## src/rtl/sweep_counter.sv

```systemverilog
// Sweep counter: counts 0..lim_q once or repeatedly while VS is high,
// with pause/hold, a terminal-count DONE pulse and a saturating sweep tally.
module sweep_counter #(
  parameter int WIDTH  = 12,
  parameter int WRAP_W = 8
) (
  input  logic              CLK,
  input  logic              RST,
  input  logic              VS,
  input  logic              PAUSE,
  input  logic              MODE,
  input  logic [WIDTH-1:0]  LIMIT,
  output logic              CNT_D,
  output logic [WIDTH-1:0]  COUNT,
  output logic              DONE,
  output logic [WRAP_W-1:0] WRAPS
);

  typedef enum logic [1:0] {IDLE, RUN, HOLD, FIN} state_t;

  state_t             r_state;
  logic [WIDTH-1:0]   r_lim;
  logic               r_mode;
  logic [WIDTH-1:0]   r_count;
  logic               r_cnt_d;
  logic               r_done;
  logic [WRAP_W-1:0]  r_wraps;

  logic               w_term;
  logic [WRAP_W-1:0]  w_wraps_inc;

  assign w_term      = (r_count == r_lim);
  assign w_wraps_inc = (r_wraps == {WRAP_W{1'b1}}) ? r_wraps : r_wraps + WRAP_W'(1);

  always_ff @(posedge CLK) begin
    if (RST) begin
      r_state <= IDLE;
      r_lim   <= {WIDTH{1'b1}};
      r_mode  <= 1'b0;
      r_count <= '0;
      r_cnt_d <= 1'b0;
      r_done  <= 1'b0;
      r_wraps <= '0;
    end else if (!VS) begin
      // Dropping VS aborts from any state, ahead of pause or terminal count
      r_state <= IDLE;
      r_count <= '0;
      r_cnt_d <= 1'b0;
      r_done  <= 1'b0;
      r_wraps <= '0;
    end else begin
      case (r_state)
        IDLE: begin
          r_state <= RUN;
          r_lim   <= (LIMIT == '0) ? {WIDTH{1'b1}} : LIMIT;
          r_mode  <= MODE;
          r_count <= '0;
          r_cnt_d <= 1'b1;
          r_done  <= 1'b0;
          r_wraps <= '0;
        end
        RUN: begin
          r_done <= 1'b0;
          if (PAUSE) begin
            r_state <= HOLD;
            r_cnt_d <= 1'b0;
          end else if (w_term) begin
            r_done  <= 1'b1;
            r_wraps <= w_wraps_inc;
            if (r_mode) begin
              r_count <= '0;
              r_cnt_d <= 1'b1;
            end else begin
              r_state <= FIN;
              r_cnt_d <= 1'b0;
            end
          end else begin
            r_count <= r_count + WIDTH'(1);
            r_cnt_d <= 1'b1;
          end
        end
        HOLD: begin
          r_done <= 1'b0;
          if (!PAUSE) begin
            r_state <= RUN;
            r_cnt_d <= 1'b1;
          end
        end
        FIN: begin
          r_done <= 1'b0;
        end
        default: begin
          r_state <= IDLE;
          r_count <= '0;
          r_cnt_d <= 1'b0;
          r_done  <= 1'b0;
          r_wraps <= '0;
        end
      endcase
    end
  end

  assign CNT_D = r_cnt_d;
  assign COUNT = r_count;
  assign DONE  = r_done;
  assign WRAPS = r_wraps;

endmodule

```

## config.mk

```make
export PLATFORM = asap7
export DESIGN_NAME = sweep_counter
export DESIGN_NICKNAME = d
export VERILOG_FILES = /design/src/rtl/sweep_counter.sv
export SDC_FILE = /design/constraint.sdc
export NUM_CORES = 1
export LEC_CHECK = 0
export BUFFER_PORTS_ARGS = -buffer_cell BUFx2_ASAP7_75t_R
export CAP_MARGIN = 20
export CORE_MARGIN = 1
export CORE_UTILIZATION = 57
export CORNER = WC
export DETAILED_ROUTE_END_ITERATION = 8
export PLACE_DENSITY = 0.82
export SLEW_MARGIN = 30
export SYNTH_ARGS = -nofsm -noshare
export SYNTH_HDL_FRONTEND = slang
export SYNTH_SLANG_ARGS = --single-unit
```

## constraint.sdc

```tcl
# times in ps, capacitances in fF
create_clock -name CLK -period 580 [get_ports CLK]
set_clock_uncertainty 15 [all_clocks]
set_input_delay 29 -clock CLK [delete_from_list [all_inputs] [get_ports CLK]]
set_output_delay 29 -clock CLK [all_outputs]
set_load 2 [all_outputs]
```

==> results of run 1 <==
==> flip-flops by register name (all words and copies together) (netlist names) <==
register and flops:
CNT_D 1, r_mode 1, r_lim 12, COUNT 12, DONE 1, r_state 2
WRAPS 8
==> cell type report <==
cell class / instances / area (µm²)
Tap cell: 54 / 1.57
Clock buffer: 8 / 1.21
Fill cell: 298 / 16.9
Timing Repair Buffer: 55 / 4.02
Inverter: 31 / 1.36
Multi-Input combinational cell: 177 / 17.7
Sequential cell: 37 / 10.8
==> worst paths after layout <==
kind / startpoint / to / cells past startpoint
worst max-delay path: COUNT[11] / COUNT[1] / 6
worst min-delay path: VS / WRAPS[7] / 3
worst max register to register: COUNT[11] / COUNT[1] / 6
worst min register to register: CNT_D / CNT_D / 2
==> synthesized netlist by cell type <==
cell type  count
NAND3x1        1
AND3x1        16
AND4x1         3
DFFHQNx1      37
BUFx2         12
NAND2x1       28
OR3x1          6
OAI22x1        1
NOR2x1         8
OR2x2         13
NOR3x1         1
AND2x2         5
OA211x2        1
XOR2x2        12
AO22x1         1
OA21x2         6
BUFx6f         2
AND5x1         1
OR4x1         15
AOI21x1        2
AO21x1        32
XNOR2x2        1
OAI21x1        6
OR5x1          7
AND3x2        11
INVx1         31
==> power breakdown <==
group	internal (mW)	leakage, nW	switching [mW]	total, mW
sequential	0.0608	104	0.00150	0.0624
clock	0.0317	23.1	0.0202	0.0519
combinational	0.00750	343	0.00650	0.0143
==> critical path: cells and delay by family, from the launching register on <==
family	cells	cell delay (ps)
simple gates	4	234
flops	1	112
buf+inv	1	63
xor+xnor	1	55
==> routing by layer <==
metal | share of wire (%) | vias up
M1 | - | 974
M2 | 40 | 1230
M3 | 47 | 139
M4 | 9.9 | 28
M5 | 3.0 | 0
M6 | 0 | 0
M7 | 0 | -
==> cells by family (layout without fill, tap and decap cells) <==
family                 Yosys count  after routing
AND/OR/NAND/NOR                115            115
AO/OA/AOI/OAI                   49             49
buffers and inverters           45             94
flip-flops                      37             37
XOR/XNOR                        13             13
==> what timing repair did <==
action | CTS | global route
endpoints found under the setup margin | 0 | 0
hold buffers | 15 | 0
endpoints found under the hold margin | 15 | 0
==> stage by stage <==
step | setup slack (ps) | utilization, % | total power, mW
3_5_place_dp | 86.7 | 64.1 | 0.0779
4_1_cts | 79.9 | 68.4 | 0.129
5_1_grt | 63.2 | 68.4 | 0.132
2_1_floorplan | 106 | - | 0.0755
3_3_place_gp | 90.9 | 64.1 | 0.0778
6_report | 78.4 | 68.4 | 0.129
==> out/metrics.csv, run 1 <==
stage,metric,value,unit
layout,"most common cell after layout, fill and taps aside",BUFx2,
detailed_routing,via count,2371,
setup_path,CP max-delay cell,DFFHQNx1,
yosys,leading area contributor after synthesis,DFFHQNx1,
yosys,Syn Nets,276,
detailed_routing,routed wl M4,56,µm
sta,Finish-stage setup viols,0,
layout,share of cells above drive strength 1,36.4,%
setup_path,biggest cell delay along the critical path,112,ps
sta,headroom to the max-slew limit,54.0,%
yosys,Mapped Cells,259,
layout,ANT cells,0,
floorplanning,full die area,87.9,µm²
clocking,Worst-path clk slew,54,ps
sta,RSZ-0062 raised after global routing,false,
floorplanning,die width,9.37,µm
clocking,CTS max path bufs,2,
grt,first-pass GRT wire length,979,µm
detailed_routing,WL M3,265,µm
clocking,htree depth,2,
grt,largest net degree at the start of global routing,25,
detailed_routing,first-pass detailed-route iteration total,4,
sta,Fmax,1990,MHz
placed_design,I/O Buffers,38,
grt,vias in the first global route,2291,
detailed_routing,DRC,0,
sta,setup TNS,0,ps
yosys,compound-gate portion of the synthesized area,15.3,%
grt,GRT Total Usage,8.50,%
grt,grt total ovfl,0,
yosys,post-synthesis simple-gate area fraction,35.0,%
hold_path,Hold WC Path Type,input port to register,
setup_path,Worst Setup End Kind,register,
clocking,TritonCTS clock tree,built,
yosys,Synth Register Bits,37,
setup_path,CP Class,register to register,
placed_design,placed instance area,34.3,µm²
setup_path,CP Cell Sequence,"XOR2x2, OR4x1, OR5x1, BUFx3, NAND2x1, AND3x2",
pwr,peak supply drop,1.21,mV
placed_design,final weighted congestion in routability-driven placement,0.534,
clocking,Resized Gates After CTS,0,
sta,clock period minus worst slack,502,ps
yosys,largest family of logic cells by synthesized area,simple AND/OR/NAND/NOR gates,
floorplanning,initial core utilization,57.9,%
pwr,PD cells,3510,nW/µm²
yosys,sequential fraction of the synthesis area,34.8,%
detailed_routing,Post-DRT Antenna Nets,0,
placed_design,Detail Placement HPWL,426,µm
grt,M3 Use GR,16.5,%
placed_design,Inst Count DP,339,
layout,Nets,324,
pwr,leak pwr,470,nW
floorplanning,Cell Rows,27,
clocking,Clock Latency Late Sink,79,ps
flow_run,Max-cap violations,0,
clocking,Sink Count,37,
outcome,outcome,"complete, no violations",
floorplanning,I/O pin cnt,39,
floorplanning,Die Y,9.37,µm
grt,M4 GRT Util,3.47,%
sta,Least-Margin Pin Slew,147,ps
detailed_routing,vias per cell,6.55,
setup_path,Setup crit start kind,register,
sta,final period utilization,86.5,%
sta,final slew viol count,0,
setup_path,worst path arrival time,544,ps
grt,Most Crowded Layer GR,M2,
grt,M2 GRT Util,18.8,%
yosys,synth top area cells,"DFFHQNx1 (35%), AO21x1 (9.0%), NAND2x1 (7.9%)",
setup_path,Crit path required time,623,ps
clocking,Root Buffer,BUFx2,
floorplanning,core area,53.5,µm²
sta,Final Hold Violating Endpoints,0,
yosys,mean area per synthesized cell,0.120,µm²
layout,Non-Filler Instances,362,
layout,most frequent cells in the layout,"BUFx2 (59), DFFHQNx1 (37), AO21x1 (32)",
sta,WHS,4.45,ps
layout,synthesis-to-layout area growth,18.2,%
detailed_routing,detailed-route wire length per cell,1.56,µm
setup_path,CP Max Fanout,24,
detailed_routing,Post-Route WL,566,µm
yosys,count of cell types in the netlist,26,
clocking,CTS Buf Count,5,
yosys,Synth Warn #,1,
yosys,synthesized area,31.0,µm²
clocking,post-CTS setup buffer count,0,
yosys,area fraction of the dominant cell type after synthesis,34.8,%
yosys,area share of xor/xnor cells in the synthesized design,6.73,%
layout,Final Cell Area,36.6,µm²
detailed_routing,WL M2,226,µm
yosys,Adder-Cell Fraction of Synth Area,0,%
detailed_routing,initial DRC count,35,
setup_path,flop2flop setup slack,78,ps
(Power assumes the default switching activity.)
==> inputs of run 2 (changes only) <==
--- a/config.mk
+++ b/config.mk
@@ -5,13 +5,15 @@
 export SDC_FILE = /design/constraint.sdc
 export NUM_CORES = 1
 export LEC_CHECK = 0
+export ABC_AREA = 1
 export BUFFER_PORTS_ARGS = -buffer_cell BUFx2_ASAP7_75t_R
 export CAP_MARGIN = 20
 export CORE_MARGIN = 1
-export CORE_UTILIZATION = 57
+export CORE_UTILIZATION = 59
 export CORNER = WC
 export DETAILED_ROUTE_END_ITERATION = 8
 export PLACE_DENSITY = 0.82
+export REMOVE_ABC_BUFFERS = 1
 export SLEW_MARGIN = 30
 export SYNTH_ARGS = -nofsm -noshare
 export SYNTH_HDL_FRONTEND = slang
==> run 2 against run 1 <==
Worst setup slack gained 6.2 ps. Highest routed layer unchanged. Sequential cell count unchanged. Critical path type unchanged. First-iteration DRC count rose by 20%. Critical endpoint is now COUNT[2]. Largest power group unchanged. Design area rose by 29%. Via count rose by 13%.
==> out/metrics.csv, run 2 <==
stage,metric,value,unit,change
clocking,Clock Latency Late Sink,79,ps,about the same
pwr,leak pwr,542,nW,+15%
hold_path,Hold WC Path Type,input port to register,,
grt,GRT Total Usage,7.96,%,-0.55 points
pwr,sequential share of power,50.6,%,+2.1 points
yosys,area fraction of the dominant cell type after synthesis,26.5,%,-8.3 points
setup_path,worst path arrival time,531,ps,-14 ps
sta,final period utilization,85.4,%,-1.1 points
layout,Non-Filler Instances,445,,+23%
clocking,post-CTS setup buffer count,0,,unchanged
pwr,P_int,0.0900,mW,-10%
sta,clock period minus worst slack,495,ps,-6.16 ps
layout,most frequent cells in the layout,"BUFx2 (73), DFFHQNx1 (37), INVx1 (36), OAI21x1 (36), NOR2x1 (35)",,
sta,Least-Margin Pin Slew,205,ps,+57.4 ps
floorplanning,Cell Rows,30,,+11%
yosys,most instantiated cells after synthesis,"DFFHQNx1 (37), INVx1 (36), OAI21x1 (36), NOR2x1 (35), AOI21x1 (33)",,
placed_design,I/O Buffers,38,,unchanged
floorplanning,die width,10.3,µm,+9.9%
yosys,count of cell types in the netlist,28,,+7.7%
sta,Final Hold Violating Endpoints,0,,unchanged
grt,grt total ovfl,0,,unchanged
floorplanning,Die Y,10.3,µm,+9.9%
setup_path,most frequent CP cell,NAND2x1,,
setup_path,Crit path max-delay family,simple AND/OR/NAND/NOR gates,,
clocking,Resized Gates After CTS,0,,unchanged
yosys,ys async rst share,0,%,unchanged
setup_path,Crit path required time,615,ps,-7 ps
pwr,Switch Pwr,0.0365,mW,+30%
placed_design,Detail Placement HPWL,510,µm,+20%
placed_design,Inst Count DP,407,,+20%
grt,first-pass GRT wire length,1.14,mm,+16%
clocking,CTS max path bufs,2,,unchanged
clocking,Worst-path clk slew,58,ps,+4 ps
pwr,peak supply drop,1.27,mV,+5.0%
yosys,synthesized area,40.7,µm²,+31%
pwr,Clock power frac,29.4,%,-11 points
pwr,Net Sw Frac,28.7,%,+6.8 points
clocking,Root Buffer,BUFx2,,
clocking,CTS Buf Count,5,,unchanged
sta,Fmax,2020,MHz,+1.2%
setup_path,CP Max Fanout,6,,-75%
yosys,top_reg_cell synth,DFFHQNx1,,
floorplanning,initial core utilization,60.8,%,+2.9 points
setup_path,biggest cell delay along the critical path,120,ps,+8 ps
layout,synthesis-to-layout area growth,15.7,%,
pwr,PD cells,2700,nW/µm²,-23%
yosys,Synth Register Bits,37,,unchanged
setup_path,CP Class,register to register,,
sta,setup TNS,0,ps,unchanged
layout,share of cells above drive strength 1,35.8,%,-0.52 points
clocking,htree depth,2,,unchanged
placed_design,final weighted congestion in routability-driven placement,0.542,,+1.5%
layout,Nets,401,,+24%
detailed_routing,initial DRC count,42,,+20%
detailed_routing,Post-DRT Antenna Nets,0,,unchanged
floorplanning,full die area,106,µm²,+21%
yosys,sequential fraction of the synthesis area,26.5,%,-8.3 points
sta,Finish-stage setup viols,0,,unchanged
layout,"most common cell after layout, fill and taps aside",BUFx2,,
clocking,Sink Count,37,,unchanged
yosys,mean area per synthesized cell,0.127,µm²,+6.3%
pwr,Comb pwr share,20.0,%,+8.8 points
setup_path,CP max-delay cell,DFFHQNx1,,
grt,vias in the first global route,2627,,+15%
yosys,synth top area cells,"DFFHQNx1 (27%), OAI21x1 (10%), AOI21x1 (9.5%)",,
sta,headroom to the max-slew limit,36.0,%,-18 points
detailed_routing,Post-Route WL,652,µm,+15%
clocking,TritonCTS clock tree,built,,
detailed_routing,detailed-route wire length per cell,1.47,µm,-6.3%
yosys,leading area contributor after synthesis,DFFHQNx1,,
outcome,outcome,"complete, no violations",,
flow_run,Max-cap violations,0,,unchanged
floorplanning,I/O pin cnt,39,,unchanged
setup_path,Setup crit start kind,register,,
setup_path,Worst Setup End Kind,register,,
grt,largest net degree at the start of global routing,27,,+8.0%
yosys,most common cell in the netlist,DFFHQNx1,,
yosys,Synth Warn #,1,,unchanged
setup_path,Worst Path Buf+Inv,2,,+1
detailed_routing,first-pass detailed-route iteration total,3,,-1
layout,ANT cells,0,,unchanged
setup_path,CP Cell Sequence,"XNOR2x2, NAND2x1, NOR2x2, NAND3x2, NAND2x1, BUFx3, BUFx4f, NOR2x1, NAND2x1, AOI21x1",,
detailed_routing,DRC,0,,unchanged
sta,final slew viol count,0,,unchanged
floorplanning,core area,66.9,µm²,+25%
detailed_routing,via count,2670,,+13%
detailed_routing,vias per cell,6.00,,-8.4%
sta,RSZ-0062 raised after global routing,false,,
yosys,Mapped Cells,320,,+24%
run 2: cell count changes after synthesis, sizes merged, moves of 14 or more:
cell   before  now
NAND2      28   42
AOI21       2   33
OAI21       6   36
NOR2        8   39
AO21       32    7
AND3       27    5
run 2: per-stage QoR:
stage	setup WS, ps	cell area (µm²)	hold slack, ps	util, %	power (mW)
final	84.6	47.1	10.2	70.4	0.127
after global routing	65.9	47.1	7.57	70.4	0.130
after CTS	101	46.9	8.26	70.1	0.127
after detailed placement	113	44.0	62.1	65.8	0.0892
after global placement	117	44.0	62.8	65.8	0.0889
after floorplan	53.0	39.3	19.0	-	0.0846
run 2: worst paths after layout:
| check | startpoint | end | cells after the start | slack [ps] |
|---|---|---|---|---|
| worst max-delay path | COUNT[1] | COUNT[2] | 10 | 85 |
| worst min register to register | WRAPS[7] | WRAPS[7] | 1 | 65 |
| worst max register to register | COUNT[1] | COUNT[2] | 10 | 85 |
| worst min-delay path | RST | r_lim[7] | 4 | 10 |
run 2: layout make-up:
cell class | count | area (µm²)
Fill cell | 348 | 19.8
Timing Repair Buffer | 71 | 5.25
Inverter | 44 | 2.08
Sequential cell | 37 | 10.8
Tap cell | 60 | 1.75
Clock buffer | 8 | 0.802
Multi-Input combinational cell | 225 | 26.4
run 2: routing by layer:
layer | wire [µm] | share of wire, % | GRT usage, %
M7 | 0 | 0 | 0
M4 | 37 | 5.7 | 2.25
M5 | 21 | 3.2 | 2.26
M6 | 0 | 0 | 0
M3 | 356 | 55 | 17.6
M2 | 236 | 36 | 16.2
run 2: power by group through the flow:
stage | Sequential (mW) | Combinational (mW) | Clock [mW]
floorplan | 0.0665 | 0.0181 | 0
global placement | 0.0668 | 0.0221 | 0
detailed placement | 0.0669 | 0.0223 | 0
CTS | 0.0643 | 0.0251 | 0.0373
global route | 0.0646 | 0.0267 | 0.0388
finish | 0.0643 | 0.0255 | 0.0373
run 2: logic make-up after synthesis:
group	after synthesis	share of synthesized area (%)
and+or+nand+nor	111	28.8
buffers and inverters	58	8.56
DFF	37	26.5
AOI/OAI and AO/OA	79	22.0
xor gates and xnor gates	35	14.0
run 2: worst min-delay path, stage by stage:
cell     delay, ps
BUFx2           48
AOI21x1         19
BUFx2           27
OAI21x1         10
run 2: what timing repair did:
| item | in CTS | in global routing |
|---|---|---|
| hold endpoints to repair | 16 | 0 |
| hold buffers | 28 | 0 |
| endpoints found under the setup margin | 0 | 0 |
==> inputs of run 3 (changes only) <==
--- a/config.mk
+++ b/config.mk
@@ -5,11 +5,10 @@
 export SDC_FILE = /design/constraint.sdc
 export NUM_CORES = 1
 export LEC_CHECK = 0
-export ABC_AREA = 1
 export BUFFER_PORTS_ARGS = -buffer_cell BUFx2_ASAP7_75t_R
 export CAP_MARGIN = 20
 export CORE_MARGIN = 1
-export CORE_UTILIZATION = 59
+export CORE_UTILIZATION = 57
 export CORNER = WC
 export DETAILED_ROUTE_END_ITERATION = 8
 export PLACE_DENSITY = 0.82
==> run 3 against run 2 <==
Design area is 23% lower. Sequential share of layout area grew 6.9 points. Global-route usage grew 0.12 points. Sequential power shrank 3.1%. Register-to-register slack worse by 6 ps. Clock power grew 5%. Die area down 17%. Wire length decreased by 14%. Critical path type unchanged. Critical endpoint is now COUNT[7]. Largest cell class unchanged.
==> out/metrics.csv, run 3 (synthesized netlist as in run 1, its figures left out) <==
stage,metric,value,unit,change
outcome,outcome,"complete, no violations",,
setup_path,Worst Path Buf+Inv,1,,-1
clocking,CTS max path bufs,2,,unchanged
detailed_routing,Post-DRT Antenna Nets,0,,unchanged
pwr,Switch Pwr,0.0276,mW,-24%
sta,clock period minus worst slack,501,ps,+5.78 ps
placed_design,Inst Count DP,339,,-17%
flow_run,Max-cap violations,0,,unchanged
setup_path,Crit path required time,623,ps,+7 ps
clocking,Worst-path clk slew,56,ps,-2 ps
pwr,Comb pwr share,12.4,%,-7.6 points
clocking,TritonCTS clock tree,built,,
clocking,Root Buffer,BUFx2,,
sta,Least-Margin Pin Slew,152,ps,-53.0 ps
setup_path,CP Cell Sequence,"XOR2x2, OR4x1, OR5x1, BUFx3, NAND2x1, AND3x2",,
detailed_routing,DRC,0,,unchanged
detailed_routing,first-pass detailed-route iteration total,3,,unchanged
pwr,peak supply drop,1.03,mV,-19%
placed_design,Detail Placement HPWL,418,µm,-18%
setup_path,CP Max Fanout,24,,+18
pwr,PD cells,3200,nW/µm²,+18%
sta,headroom to the max-slew limit,52.6,%,+17 points
layout,Nets,323,,-19%
floorplanning,full die area,87.9,µm²,-17%
layout,fin util,67.6,%,-2.8 points
detailed_routing,routed wl M4,53,µm,+43%
pwr,P_int,0.0877,mW,-2.6%
floorplanning,Die Y,9.37,µm,-9.0%
layout,Non-Filler Instances,361,,-19%
setup_path,biggest cell delay along the critical path,110,ps,-10 ps
setup_path,Crit path max-delay family,simple AND/OR/NAND/NOR gates,,
clocking,CTS Buf Count,5,,unchanged
layout,most frequent cells in the layout,"BUFx2 (59), DFFHQNx1 (37), AO21x1 (32)",,
pwr,sequential share of power,53.9,%,+3.3 points
clocking,post-CTS setup buffer count,0,,unchanged
detailed_routing,WL M3,257,µm,-28%
floorplanning,Cell Rows,27,,-10%
floorplanning,initial core utilization,57.9,%,-2.9 points
sta,final slew viol count,0,,unchanged
setup_path,CP max-delay cell,DFFHQNx1,,
layout,share of cells above drive strength 1,36.2,%,+0.31 points
clocking,Clock Latency Late Sink,80,ps,about the same
detailed_routing,via count,2341,,-12%
hold_path,Hold WC Path Type,input port to register,,
floorplanning,core area,53.5,µm²,-20%
sta,final period utilization,86.4,%,+1.0 points
floorplanning,I/O pin cnt,39,,unchanged
pwr,Clock power frac,33.8,%,+4.4 points
grt,GRT Total Usage,8.07,%,+0.12 points
pwr,leak pwr,460,nW,-15%
detailed_routing,detailed-route wire length per cell,1.55,µm,+5.9%
setup_path,CP Class,register to register,,
sta,Final Hold Violating Endpoints,0,,unchanged
grt,vias in the first global route,2116,,-19%
pwr,Net Sw Frac,23.8,%,-4.9 points
layout,synthesis-to-layout area growth,16.8,%,
detailed_routing,vias per cell,6.48,,+8.1%
detailed_routing,WL M2,231,µm,-2.1%
placed_design,final weighted congestion in routability-driven placement,0.552,,+1.7%
floorplanning,die width,9.37,µm,-9.0%
clocking,htree depth,2,,unchanged
sta,setup TNS,0,ps,unchanged
placed_design,I/O Buffers,38,,unchanged
layout,"most common cell after layout, fill and taps aside",BUFx2,,
setup_path,Worst Setup End Kind,register,,
setup_path,Setup crit start kind,register,,
sta,Finish-stage setup viols,0,,unchanged
setup_path,worst path arrival time,544,ps,+13 ps
sta,RSZ-0062 raised after global routing,false,,
layout,ANT cells,0,,unchanged
sta,Fmax,2000,MHz,-1.2%
grt,largest net degree at the start of global routing,25,,-7.4%
grt,first-pass GRT wire length,926,µm,-19%
clocking,Sink Count,37,,unchanged
grt,grt total ovfl,0,,unchanged
pwr,post-layout total power,0.116,mW,-8.9%
detailed_routing,initial DRC count,27,,-36%
detailed_routing,Post-Route WL,560,µm,-14%
[run 3: cell types whose count changed in the layout (fill, tap and decap cells not counted), moves of 10 or more]
cell,delta
OR4x1,+12
NOR2x1,-27
AO21x1,+25
BUFx2,-14
XOR2x2,-10
AOI21x1,-31
OAI21x1,-30
AND3x2,+10
OR2x2,+13
NAND2x2,-10
AND3x1,+12
[run 3: layout make-up]
type / instances / area [µm²]
inverter: 31 / 1.36
fill: 277 / 17.3
sequential: 37 / 10.8
multi-input combinational: 177 / 17.7
timing repair buffer: 54 / 3.95
tap: 54 / 1.57
clock buffer: 8 / 0.846
[run 3: metal layers]
| metal | GRT usage (%) | vias to the layer above | share of wire (%) |
|---|---|---|---|
| M1 | - | 972 | - |
| M2 | 18.8 | 1213 | 41 |
| M3 | 15.2 | 130 | 46 |
| M4 | 2.91 | 26 | 9.5 |
| M5 | 2.45 | 0 | 3.2 |
| M6 | 0 | 0 | 0 |
| M7 | 0 | - | 0 |
[run 3: per-stage QoR]
stage | setup WS, ps | hold WS, ps | area [µm²]
after floorplan | 50.2 | 22.8 | 29.8
after global placement | 94.2 | 69.1 | 34.3
after detailed placement | 89.2 | 69.5 | 34.3
after CTS | 80.4 | 1.12 | 36.2
after global routing | 67.7 | 1.85 | 36.2
final | 78.8 | 2.62 | 36.2
[run 3: power groups by stage]
stage               logic (mW)  clock network [mW]  registers, mW
finish                  0.0143              0.0391         0.0623
global route            0.0150              0.0410         0.0625
CTS                     0.0143              0.0394         0.0624
detailed placement      0.0130                   0         0.0649
global placement        0.0129                   0         0.0649
floorplan              0.00953                   0         0.0647
[run 3: what timing repair did]
| action | CTS | global route |
|---|---|---|
| hold buffers | 14 | 0 |
| gates resized for setup | 0 | 0 |
| hold endpoints to repair | 15 | 0 |
| setup endpoints to repair | 0 | 0 |
[run 3: path summary, 6_finish.rpt]
check                                from       end  slack (ps)  cells past startpoint
worst max register to register  COUNT[11]  COUNT[7]          79                      6
worst min register to register      CNT_D     CNT_D          89                      2
worst max-delay path            COUNT[11]  COUNT[7]          79                      6
worst min-delay path                PAUSE      DONE           3                      4
[run 3: worst register-to-register path, delay by kind of cell, from the launching register on]
| family | cells | stage delay [ps] |
|---|---|---|
| DFF | 1 | 110 |
| and+or+nand+nor | 4 | 239 |
| buffers and inverters | 1 | 62 |
| xor gates and xnor gates | 1 | 53 |
